==> config.mk <==
export PLATFORM = asap7
export DESIGN_NAME = spi_target_regfile
export DESIGN_NICKNAME = d
export VERILOG_FILES = /design/src/rtl/spi_target_regfile.sv
export SDC_FILE = /design/constraint.sdc
export NUM_CORES = 1
export LEC_CHECK = 0
export ABC_AREA = 1
export BUFFER_PORTS_ARGS = -buffer_cell BUFx2_ASAP7_75t_R
export CAP_MARGIN = 5
export CORE_MARGIN = 0.5
export CORE_UTILIZATION = 45
export CORNER = BC
export CTS_BUF_LIST = BUFx16f_ASAP7_75t_R
export DETAILED_ROUTE_END_ITERATION = 6
export HOLD_SLACK_MARGIN = 5.0
export PLACE_DENSITY = 0.62
export RECOVER_POWER = 50
export SETUP_SLACK_MARGIN = 20.0
export SYNTH_ARGS = -nofsm -noshare
export SYNTH_HDL_FRONTEND = slang
export SYNTH_SLANG_ARGS = --single-unit
==> constraint.sdc <==
# times in ps, capacitances in fF
create_clock -name clk -period 720 [get_ports clk]
set_input_delay 108 -clock clk [delete_from_list [all_inputs] [get_ports clk]]
set_output_delay 108 -clock clk [all_outputs]
set_load 5 [all_outputs]
==> src/rtl/spi_target_regfile.sv <==
// spi_target_regfile: SPI target (mode 3, 16-bit frames) in front of a
// 16-entry read/write register bank plus a read-only WHOAMI register.
//
// Ports:
//   clk, reset        - system clock, asynchronous active-high reset
//   SPC, CS, SDI      - SPI clock (idle high), active-low select, data in
//                       (all asynchronous, synchronized internally)
//   SDO               - SPI data out, 0 outside the read data phase
//   host_we/addr/wdata- local write port into the bank (SPI write wins on clash)
//   wr_valid/addr/data- one-cycle notification of each committed SPI write
//   busy              - high while a frame is being handled
module spi_target_regfile #(
  parameter logic [7:0] WHOAMI_VAL = 8'h33,
  parameter logic [6:0] BASE_ADDR  = 7'h20
) (
  input  logic       clk,
  input  logic       reset,
  input  logic       SPC,
  input  logic       CS,
  input  logic       SDI,
  output logic       SDO,
  input  logic       host_we,
  input  logic [3:0] host_addr,
  input  logic [7:0] host_wdata,
  output logic       wr_valid,
  output logic [6:0] wr_addr,
  output logic [7:0] wr_data,
  output logic       busy
);

  localparam logic [2:0] S_IDLE  = 3'd0;
  localparam logic [2:0] S_CMD   = 3'd1;
  localparam logic [2:0] S_WDATA = 3'd2;
  localparam logic [2:0] S_RDATA = 3'd3;
  localparam logic [2:0] S_DRAIN = 3'd4;

  logic [2:0] state;
  logic [3:0] bit_cnt;
  logic [1:0] spc_s, cs_s, sdi_s;
  logic       spc_q, cs_q;
  logic [1:0] sync_ok;
  logic       armed;
  logic [6:0] shift_in;
  logic [6:0] addr_q;
  logic [7:0] rd_shift;
  logic [7:0] bank [16];

  logic       spc_rise, cs_rise, cs_fall;
  logic [7:0] shift_next;

  assign spc_rise   = spc_s[1] & ~spc_q;
  assign cs_rise    = cs_s[1] & ~cs_q;
  // A falling CS only counts once a genuine high level has been seen after
  // reset, so a CS held low across reset release never starts a frame.
  assign cs_fall    = armed & cs_q & ~cs_s[1];
  assign shift_next = {shift_in, sdi_s[1]};

  assign SDO  = (state == S_RDATA) ? rd_shift[7] : 1'b0;
  assign busy = (state != S_IDLE);

  function automatic logic in_bank(input logic [6:0] a);
    return ({1'b0, a} >= {1'b0, BASE_ADDR}) &&
           ({1'b0, a} < ({1'b0, BASE_ADDR} + 8'd16));
  endfunction

  function automatic logic [3:0] bank_idx(input logic [6:0] a);
    return a[3:0] - BASE_ADDR[3:0];
  endfunction

  function automatic logic [7:0] rd_lookup(input logic [6:0] a);
    if (a == 7'h0F)  return WHOAMI_VAL;
    else if (in_bank(a)) return bank[bank_idx(a)];
    else             return 8'h00;
  endfunction

  always_ff @(posedge clk or posedge reset) begin
    if (reset) begin
      state    <= S_IDLE;
      bit_cnt  <= '0;
      spc_s    <= '1;
      cs_s     <= '1;
      sdi_s    <= '0;
      spc_q    <= 1'b1;
      cs_q     <= 1'b1;
      sync_ok  <= '0;
      armed    <= 1'b0;
      shift_in <= '0;
      addr_q   <= '0;
      rd_shift <= '0;
      wr_valid <= 1'b0;
      wr_addr  <= '0;
      wr_data  <= '0;
      for (int unsigned i = 0; i < 16; i++) bank[i] <= '0;
    end else begin
      spc_s   <= {spc_s[0], SPC};
      cs_s    <= {cs_s[0], CS};
      sdi_s   <= {sdi_s[0], SDI};
      spc_q   <= spc_s[1];
      cs_q    <= cs_s[1];
      sync_ok <= {sync_ok[0], 1'b1};
      if (sync_ok[1] && cs_s[1]) armed <= 1'b1;

      wr_valid <= 1'b0;
      // Host write first so an SPI commit to the same entry overrides it.
      if (host_we) bank[host_addr] <= host_wdata;

      if (cs_rise) begin
        state   <= S_IDLE;
        bit_cnt <= '0;
      end else begin
        case (state)
          S_IDLE: begin
            if (cs_fall) begin
              state   <= S_CMD;
              bit_cnt <= '0;
            end
          end
          S_CMD: begin
            if (spc_rise) begin
              shift_in <= shift_next[6:0];
              bit_cnt  <= bit_cnt + 4'd1;
              if (bit_cnt == 4'd7) begin
                addr_q <= shift_next[6:0];
                if (shift_next[7]) begin
                  state    <= S_RDATA;
                  rd_shift <= rd_lookup(shift_next[6:0]);
                end else begin
                  state <= S_WDATA;
                end
              end
            end
          end
          S_WDATA: begin
            if (spc_rise) begin
              shift_in <= shift_next[6:0];
              bit_cnt  <= bit_cnt + 4'd1;
              if (bit_cnt == 4'd15) begin
                state <= S_DRAIN;
                if (in_bank(addr_q) && addr_q != 7'h0F) begin
                  bank[bank_idx(addr_q)] <= shift_next;
                  wr_valid <= 1'b1;
                  wr_addr  <= addr_q;
                  wr_data  <= shift_next;
                end
              end
            end
          end
          S_RDATA: begin
            if (spc_rise) begin
              rd_shift <= {rd_shift[6:0], 1'b0};
              bit_cnt  <= bit_cnt + 4'd1;
              if (bit_cnt == 4'd15) state <= S_DRAIN;
            end
          end
          S_DRAIN: ;
          default: state <= S_IDLE;
        endcase
      end
    end
  end

endmodule

Word level (Yosys, flattened, before mapping)
Index checks and enable logic that the tools add are counted.

Register bits: 184. Input bits: 18. Output and inout port bits: 18. Logic and storage cells: 130.

$add $sub $neg: 1. $lt $le $gt $ge: 9. Eq/ne operators: 19. Mux-type cells: 40. Bitwise operators: 11. Reductions and logical operators: 19.

Operators by type and width (number): two-way mux 128 bit (6); bitwise mux 128 bit (2); two-way mux 8 bit (10); demux 8 bit (select 4 bit) (2); binary-select mux 8 bit (select 4 bit) (1); two-way mux 3 bit (6); case mux 8 bit (2 select lines) (1); greater-or-equal comparator 5 bit, second input constant (3); NOT 4 -> 5 bit (3); greater-or-equal comparator 7 x 6 -> 1 bit, second input constant (2); < comparator 7 x 6 -> 1 bit, second input constant (2); two-way mux 4 bit (3); case mux 3 bit (4 select lines) (1); AND reduction 6 bit (2); < comparator 5 x 1 -> 1 bit, second input constant (2); inequality test 2 bit, second input constant (5); inequality test 3 x 1 -> 1 bit, second input constant (3); inequality test 3 bit, second input constant (3); case mux 4 bit (2 select lines) (1); equality test 7 x 4 -> 1 bit, second input constant (1); two-way mux 1 bit (7); inequality test 7 x 4 -> 1 bit, second input constant (1); equality test 3 x 2 -> 1 bit, second input constant (2); logical AND 1 bit (6); other kinds (15) (24).

Logic depth before layout (Yosys ltp)
Gate-level depths: netlist of the first run.

Depth after elaboration: 13. Depth in mapped cells: 10. Gate-level depth less buffers: 9.

Worst setup path after synthesis of the first run
OpenSTA, ideal clock, no wires.

Path kind: register to output. Start point: register state[0]. End point: output SDO. Data arrival time: 154.2 ps. Data required time: 612.0 ps. Slack: 457.8 ps. Stages on the path, launching flop included: 6. Path through: DFFASRHQNx1 -> INVx1 -> NAND2x1 -> NOR2x1 -> INVx2 -> NOR2x1.

Word-level cells in the longest chain between the ends: 2.

RTL lines: start, declared (RTL line 37) `logic [2:0] state;`; start signal, assigned (RTL line 78) `state <= S_IDLE;`; start signal, assigned (RTL line 108) `state <= S_IDLE;`; start signal, assigned (RTL line 114) `state <= S_CMD;`; equality test 3 x 2 -> 1 bit (RTL line 58) `assign SDO = (state == S_RDATA) ? rd_shift[7] : 1'b0;`; two-way mux 1 bit (RTL line 58); end, declared (RTL line 21) `output logic SDO,`.

Every way passes these cells.

Worst setup path after layout of the first run
Start point: register addr_q[2]. End point: register bank[35] in the netlist's numbering.

Word-level cells in the longest chain between the ends: 11.

RTL lines: start, declared (RTL line 44) `logic [6:0] addr_q;`; start signal, assigned (RTL line 123) `addr_q <= shift_next[6:0];`; NOT 4 -> 5 bit (implied by the code) (RTL line 140) `bank[bank_idx(addr_q)] <= shift_next;`; greater-or-equal comparator 5 bit (implied by the code) or < comparator 5 x 1 -> 1 bit (tied branches) (RTL line 140); logical AND 1 bit (implied by the code) (RTL line 140); two-way mux 8 bit (implied by the code) (RTL line 140); demux 8 bit (select 4 bit) (RTL line 140); bitwise mux 128 bit (RTL line 140); two-way mux 128 bit * (RTL line 139) `if (in_bank(addr_q) && addr_q != 7'h0F) begin`; two-way mux 128 bit * (RTL line 137) `if (bit_cnt == 4'd15) begin`; two-way mux 128 bit * (RTL line 134) `if (spc_rise) begin`; two-way mux 128 bit * (RTL line 111) `case (state)`; two-way mux 128 bit * (RTL line 107) `if (cs_rise) begin`; end signal, assigned by index (RTL line 105) `if (host_we) bank[host_addr] <= host_wdata;`; end signal, assigned by index (RTL line 140); end, declared (RTL line 46) `logic [7:0] bank [16];`.

Mark *: on every way between the ends. The rest lies on a longest branch, timed or not. A chain may end at the register's enable or synchronous reset.

==> impl_metrics.toml, run 1 <==
[status]
status = "finished, violations left"
violations = "slew limit"

[timing]
relSlewSlack_pct = -4.50
min_period_ps = 391
slew_viol_final = 37
period_share_pct = 54.3
finalSetupViolCount = 0
max_freq_mhz = 2560
setup_tns_ps = 0
tightest_slew_ps = 334
hold_violations = 0
fin_ws_ps = 329
skew_ps = 10.0
grt_setup_unrepaired = "false"

[finish]
seq_area_um2 = 69.8
drive_gt1_share_pct = 11.6
utilization_pct = 49.2
diodes = 0
n_fill_cell = 2529
final_cell_area_um2 = 232
areaGrowthSynthToFinish_pct = 7.83
multi_input_area_um2 = 127
nNetsFinal = 1888

[clock_network]
cts_tree = "done"
ctsRootBufferMaster = "BUFx16f"
cts_setup_buffers = 0
cts.path.max_buffers = 2
ctsResizeCount = 0
postCtsHoldBufs = 0
htreeDepth = 4
clk_latency_ps = 55
numCtsBuffers = 17
clock-sinks = 184
clk_pin_slew_worst_paths_ps = 19

[synthesis]
synth_comb_area_leader = "simple AND/OR/NAND/NOR gates"
synth_area_leaders = "DFFASRHQNx1 32%, NAND2x1 17%, NOR2x1 12%, AOI21x1 7.2%, NOR3x1 6.4%"
yosysWarningCount = 1
synth_fa_ha_area_share_pct = 0
yosys.area_share.simple_pct = 42.6
yosysTopAreaCellShare_pct = 32.4
post-synth-top-count-cell = "NAND2x1"
synth_compound_area_share_pct = 16.4
ys_seq_area_share_pct = 32.4
synthesis.area_um2 = 215
synth_seq_cells = 184
syn_inst = 1731
yosys.area.top_type = "DFFASRHQNx1"
yosys.area_share.xor_xnor_pct = 0.0745
netlist-cell-type-count = 36
synthArstFlopShare_pct = 100
ys.flop_type = "DFFASRHQNx1"
synthTopCellsByCount = "407 x NAND2x1, 288 x NOR2x1, 184 x DFFASRHQNx1, 180 x INVx1, 132 x AOI21x1"
syn_area_per_cell_um2 = 0.124

[die]
die_x_um = 22.9
core_um2 = 471
rows = 80
die_y_um = 22.9
num_io_pins = 36
start_util_pct = 45.7
die_area_um2 = 523

[grt]
grt_max_degree = 87
grt_pass1_wl_um = 7560
grt_pass1_vias = 13100
grt_overflow = 0
grt_usage_pct = 11.8

[critical_path]
crit_chain = "INVx2 -> NOR2x1 -> NAND2x1 -> OA21x2 -> NOR2x1 -> NAND2x1"
cp_num_buf_inv = 1
required_ps = 754
crit_type = "flip-flop to flip-flop"
critPathSlowestCell = "NAND2x1"
startpoint_type = "flip-flop"
endpoint_kind = "flip-flop"
worst-endpoint-arrival_ps = 424
critPathMaxFanout = 24
crit_family = "simple AND/OR/NAND/NOR gates"
slowest_delay_ps = 116

[routing]
drt_iter0_drc = 225
vias = 14700
drtAntennaViolNets = 0
drc_errors = 0
firstDrtPassIters = 4
wirelength_um = 5000
wire_per_inst_um = 2.45
via_per_inst = 7.19

[power]
finalPower_mw = 1.50
p_per_area_nw_per_um2 = 6450
ir_drop_v = 0.00304
p_leak_nw = 113

[placement]
io_buffer_count = 35
hpwl_um = 3190
finalWeightedCongestion = 0.569
place_ws_ps = 345
place_area_um2 = 222

[hold_path]
hp-class = "flip-flop to flip-flop"

[job]
cap_violations = 0
## flip-flops by register name (all words and copies together), names as in the netlist
name and count:
bank 128, rd_shift 8, wr_data 8, addr_q 7, shift_in 7, wr_addr 7, bit_cnt 4, state 3
cs_s 2, sdi_s 2, spc_s 2, sync_ok 2, armed 1, cs_q 1, spc_q 1, wr_valid 1
## path summary, 6_finish.rpt
check | startpoint | endpoint | slack [ps] | cells after the start
worst max-delay path | addr_q[2] | bank[35] | 329 | 6
worst min-delay path | sync_ok[1] | armed | 29 | 1
worst max register to register | addr_q[2] | bank[35] | 329 | 6
worst min register to register | sync_ok[1] | armed | 29 | 1
max in group asynchronous | reset | bank[32] | 403 | 3
min in group asynchronous | reset | wr_data[7] | 115 | 2
## per-stage QoR
step	instances	hold WS, ps
2_1_floorplan	1915	30.8
3_3_place_gp	2011	31.0
3_5_place_dp	2011	31.1
4_1_cts	2043	31.2
5_1_grt	2043	31.3
6_report	2043	29.0
## cell type report
| type | instances | share of cell area [%] |
|---|---|---|
| Multi-Input combinational cell | 1242 | 54.8 |
| Sequential cell | 184 | 30.1 |
| Inverter | 190 | 3.66 |
| Tie cell | 185 | 3.49 |
| Clock buffer | 17 | 2.35 |
| Tap cell | 160 | 2.01 |
| Clock inverter | 15 | 1.95 |
| Timing Repair Buffer | 50 | 1.68 |
## placed cells by master (no fill, tap or decap), types with 3 or more instances in the layout
master / synthesis / layout
NAND3x2: 4 / 4
NOR2x2: 9 / 9
OAI21x1: 100 / 100
OA21x2: 35 / 35
NAND3x1: 17 / 17
NAND2x1: 407 / 407
NOR2x1: 288 / 288
BUFx16f: 0 / 17
INVx1: 180 / 179
AOI211x1: 8 / 8
AND3x1: 40 / 40
CKINVDCx6p67: 0 / 3
NOR3x1: 86 / 86
TIEHIx1: 1 / 185
INVx11: 0 / 4
INVx2: 9 / 10
BUFx3: 25 / 12
BUFx2: 71 / 37
AOI21x1: 132 / 132
AND2x2: 60 / 60
NAND2x2: 9 / 9
CKINVDCx8: 0 / 4
NOR3x2: 4 / 4
AO21x1: 32 / 32
DFFASRHQNx1: 184 / 184
OR4x1: 3 / 3
CKINVDCx10: 0 / 3
## report_power, final
part           total [mW]  internal [mW]  switching (mW)
combinational       0.569          0.184           0.385
sequential          0.454          0.401          0.0530
clock               0.474          0.247           0.227
## worst register-to-register path: stages (launching register included)
cell,delay [ps]
DFFASRHQNx1,74
INVx2,21
NOR2x1,81
NAND2x1,138
OA21x2,42
NOR2x1,9
NAND2x1,9
## routing by layer
layer | vias to the layer above | share of wire (%) | wire length, um | global-route usage [%]
M1 | 5467 | - | - | -
M2 | 8441 | 40 | 1980 | 28.7
M3 | 732 | 50 | 2520 | 23.8
M4 | 59 | 8.9 | 445 | 3.16
M5 | 0 | 1.0 | 52 | 1.86
M6 | 0 | 0 | 0 | 0
M7 | - | 0 | 0 | 0
## logic make-up after synthesis
logic type,Yosys count
simple gates,931
compound gates,310
other cells,1
xor+xnor,1
buf+inv,304
flops,184
No activity file was read; power rests on OpenSTA's default activity.
==> run 2: changes to the inputs <==
- clock period: 720 -> 380 ps (I/O delays scaled with it)
==> run 2 against run 1 <==
The flow now finishes without violations. Cell count rose by 1.1%. Highest routed layer unchanged. Largest power group unchanged. Sequential cell count did not move. Register-to-register slack got worse by 250 ps.
==> impl_metrics.toml, run 2 (synthesis results as in run 1) <==
[timing]
hold_violations = 0
min_period_ps = 305
skew_ps = 10.1
finalSetupViolCount = 0
period_share_pct = 80.1
holdWs_ps = 13.2
setup_tns_ps = 0
max_freq_mhz = 3280
relSlewSlack_pct = 8.59
slew_viol_final = 0
grt_setup_unrepaired = "false"
tightest_slew_ps = 293

[finish]
areaGrowthSynthToFinish_pct = 8.56
largest-register = "bank"
nNetsFinal = 1910
mostFrequentLayoutCells = "407 x NAND2x1, 288 x NOR2x1, 185 x TIEHIx1"
largest_register_ffs = 128
diodes = 0
utilization_pct = 49.6
final_common_cell = "NAND2x1"
drive_gt1_share_pct = 12.7
reg_top3 = "bank x128, rd_shift x8, wr_data x8"

[routing]
wl_m2_um = 2030
wire_per_inst_um = 2.51
vias = 14800
wl_m3_um = 2680
firstDrtPassIters = 4
drtAntennaViolNets = 0
via_per_inst = 7.19
wirelength_um = 5170
wl_m4_um = 408
drt_iter0_drc = 219
highest_layer = "M5"
drc_errors = 0

[placement]
hpwl_um = 3430
finalWeightedCongestion = 0.585
io_buffer_count = 35

[clock_network]
postCtsHoldBufs = 3
cts_setup_buffers = 0
htreeDepth = 4
ctsResizeCount = 0
clk_latency_ps = 55
cts_tree = "done"
ctsRootBufferMaster = "BUFx16f"
numCtsBuffers = 17
clock-sinks = 184
clk_pin_slew_worst_paths_ps = 13
cts.path.max_buffers = 2

[critical_path]
critPathMaxFanout = 6
reg2reg_from = "state[2]"
crit_type = "flip-flop to primary output"
r2r-end = "bank[36]"
r2r_slack_ps = 76
worst-endpoint-arrival_ps = 248
required_ps = 323
startpoint_type = "flip-flop"
rr_worst_depth = 6
endpoint_kind = "primary output"

[grt]
grt_pass1_vias = 13100
grt_usage_pct = 12.1
grt_pass1_wl_um = 7760
grt_overflow = 0
grt_max_degree = 60

[die]
start_util_pct = 45.7
die_x_um = 22.9
core_um2 = 471
die_area_um2 = 523
rows = 80
num_io_pins = 36
die_y_um = 22.9

[power]
finalPower_mw = 2.78
p_leak_nw = 115
ir_drop_v = 0.00659
p_per_area_nw_per_um2 = 11900

[job]
cap_violations = 0

[hold_path]
hp-class = "input pin to flip-flop"
holdPathStages = 2
holdCritStartpoint = "SPC"
hold_end = "spc_s[0]"

[status]
status = "finished clean"
## run 2: worst max-delay path by stage
| stage | start | end | slack [ps] |
|---|---|---|---|
| after floorplan | reset | cs_q | 79 |
| after global placement | state[2] | bank[33] | 89 |
| after detailed placement | state[2] | bank[32] | 87 |
| after CTS | state[0] | SDO | 69 |
| after global routing | state[0] | SDO | 65 |
| final | state[0] | SDO | 75 |
## run 2: per-stage QoR
step	setup WS [ps]	cells	instance area [um^2]
6_report	75.5	2065	234
5_1_grt	65.0	2065	234
4_1_cts	69.2	2065	234
3_5_place_dp	86.6	2030	224
3_3_place_gp	89.1	2030	224
2_1_floorplan	78.6	1915	223
## run 2: final cells by class
class                      count  area [um^2]
inverter                     190         8.49
tap                          160         4.67
sequential                   184         69.8
tie                          185         8.09
clock inverter                15         4.05
timing repair buffer          72         5.92
fill                        2517          238
clock buffer                  17         5.45
multi-input combinational   1242          127
## run 2: where the power goes
group,switching (mW),internal [mW],leakage (nW)
combinational,0.722,0.350,87.7
sequential,0.113,0.759,20.3
clock,0.387,0.452,7.21
total,1.22,1.56,115
## run 2: worst max-delay path: stages, from the launching register on
cell         delay (ps)
DFFASRHQNx1          57
INVx1                25
NAND2x1              18
NOR2x1               31
INVx2                25
NOR2x1               13
BUFx2                22
## run 2: layer usage
metal	global-route usage (%)	up-vias
M7	0	-
M6	0	0
M5	1.80	0
M4	2.75	51
M3	25.1	763
M2	29.2	8515
M1	-	5511
==> run 3: changes to the inputs <==
- clock period: 380 -> 287 ps (I/O delays scaled with it)
==> run 3 against run 2 <==
Sequential cell count is the same. Clock-buffer cell count is the same. Die area is the same. Utilization grew 0.52 points. Global-route usage shrank 0.19 points. Routed wire length shrank 2.6%. Clock power grew 28%. First-iteration DRC count grew 18%. Via count shrank 0.16%. Register-to-register slack lost 54 ps. Design area grew 1.1%. Non-clock buffer count grew 36. Largest cell class unchanged. Largest power group unchanged.
==> impl_metrics.toml, run 3 (synthesis results as in run 1) <==
[routing]
firstDrtPassIters = 4
drtAntennaViolNets = 0
drt_iter0_drc = 259
via_per_inst = 7.05
wl_m3_um = 2550
drc_errors = 0
wirelength_um = 5040
wl_m4_um = 408
vias = 14800
wl_m2_um = 2030
wire_per_inst_um = 2.40

[clock_network]
ctsRootBufferMaster = "BUFx16f"
clock-sinks = 184
cts_tree = "done"
clk_pin_slew_worst_paths_ps = 12
htreeDepth = 4
clk_latency_ps = 52
numCtsBuffers = 17
cts.path.max_buffers = 2

[die]
die_y_um = 22.9
die_x_um = 22.9
core_um2 = 471
num_io_pins = 36
die_area_um2 = 523
rows = 80
start_util_pct = 45.7

[power]
ir_drop_v = 0.00631
p_leak_nw = 120
power_frac_comb_pct = 40.1
p_per_area_nw_per_um2 = 15500
seqPwrFrac_pct = 30.7
sw_frac_of_total_pct = 43.4
internal-power_mw = 2.07
finalPower_mw = 3.65
p_sw_mw = 1.58
clock_power_share_pct = 29.2

[timing]
holdWs_ps = 16.2
setup_tns_ps = 0
min_period_ps = 265
max_freq_mhz = 3780
hold_violations = 0
skew_ps = 6.64
period_share_pct = 92.3
finalSetupViolCount = 0
tightest_slew_ps = 216
relSlewSlack_pct = 32.4
fin_ws_ps = 22.1
grt_setup_unrepaired = "false"
slew_viol_final = 0

[placement]
finalWeightedCongestion = 0.571
io_buffer_count = 35
dp.cells = 2058
place_area_um2 = 227
hpwl_um = 3440
place_ws_ps = 36.3

[job]
cap_violations = 0

[hold_path]
hp-class = "input pin to flip-flop"
holdPathStages = 3

[finish]
diodes = 0
largest-register = "bank"
drive_gt1_share_pct = 14.3
largest_register_ffs = 128
mostFrequentLayoutCells = "407 x NAND2x1, 288 x NOR2x1, 185 x TIEHIx1"
utilization_pct = 50.1
final_common_cell = "NAND2x1"
reg_top3 = "bank x128, rd_shift x8, wr_data x8"
final_cell_area_um2 = 236
nNetsFinal = 1946
final_cells = 2101
areaGrowthSynthToFinish_pct = 9.70

[grt]
grt_pass1_wl_um = 7640
grt_usage_pct = 11.9
grt_overflow = 0
grt_pass1_vias = 13200
grt_max_degree = 51

[critical_path]
rr_worst_depth = 6
critPathMaxFanout = 50
worst-endpoint-arrival_ps = 299
crit_type = "flip-flop to flip-flop"
required_ps = 321
endpoint_kind = "flip-flop"
startpoint_type = "flip-flop"

[status]
status = "finished clean"
## run 3: changes by cell type in the layout (fill, tap and decap cells not counted)
cell       change
BUFx10         +1
BUFx2          +4
BUFx3         +23
BUFx6f         +8
CKINVDCx8      -5
INVx2          +1
INVx3          +2
INVx4          +1
INVx5          +1
## run 3: final timing paths
path	end	start	slack [ps]
worst min-delay path	cs_s[0]	CS	16
max in group asynchronous	cs_q	reset	74
min in group asynchronous	bank[112]	reset	52
worst max-delay path	bank[72]	bit_cnt[1]	22
worst min register to register	sync_ok[1]	sync_ok[0]	26
worst max register to register	bank[72]	bit_cnt[1]	22
## run 3: final cells by class
type,instances,area [um^2]
repair buffers,108,9.59
flip-flops and latches,184,69.8
clock inverters,15,2.84
tie cells,185,8.09
inverters,190,8.49
well taps,160,4.67
fillers,2591,235
clock buffers,17,5.45
multi-input cells,1242,127
## run 3: repair_timing
action / CTS / global route
resized for setup: 0 / 2
endpoints found under the hold margin: 17 / 0
setup buffers: 1 / 3
pin swaps: 0 / 2
endpoints found under the setup margin: 1 / 18
gates cloned: 0 / 0
hold buffers: 7 / 0
## run 3: worst max-delay path: stages, from the launching register on
cell and delay, ps:
DFFASRHQNx1 63, NOR3x2 27, NAND3x2 34, BUFx10 37, OA21x2 41, NAND2x1 12, NAND2x1 11
## run 3: layer usage
layer	vias up	global-route usage [%]	share of wire, %
M1	5582	-	-
M2	8487	30.1	40
M3	699	24.0	51
M4	48	2.23	8.1
M5	0	1.83	0.95
M6	0	0	0
M7	-	0	0
## run 3: power by group through the flow
stage	combinational, mW	clock [mW]	sequential (mW)
floorplan	1.28	0	1.11
global placement	1.44	0	1.14
detailed placement	1.45	0	1.14
CTS	1.46	1.08	1.12
global route	1.53	1.11	1.13
finish	1.47	1.07	1.12
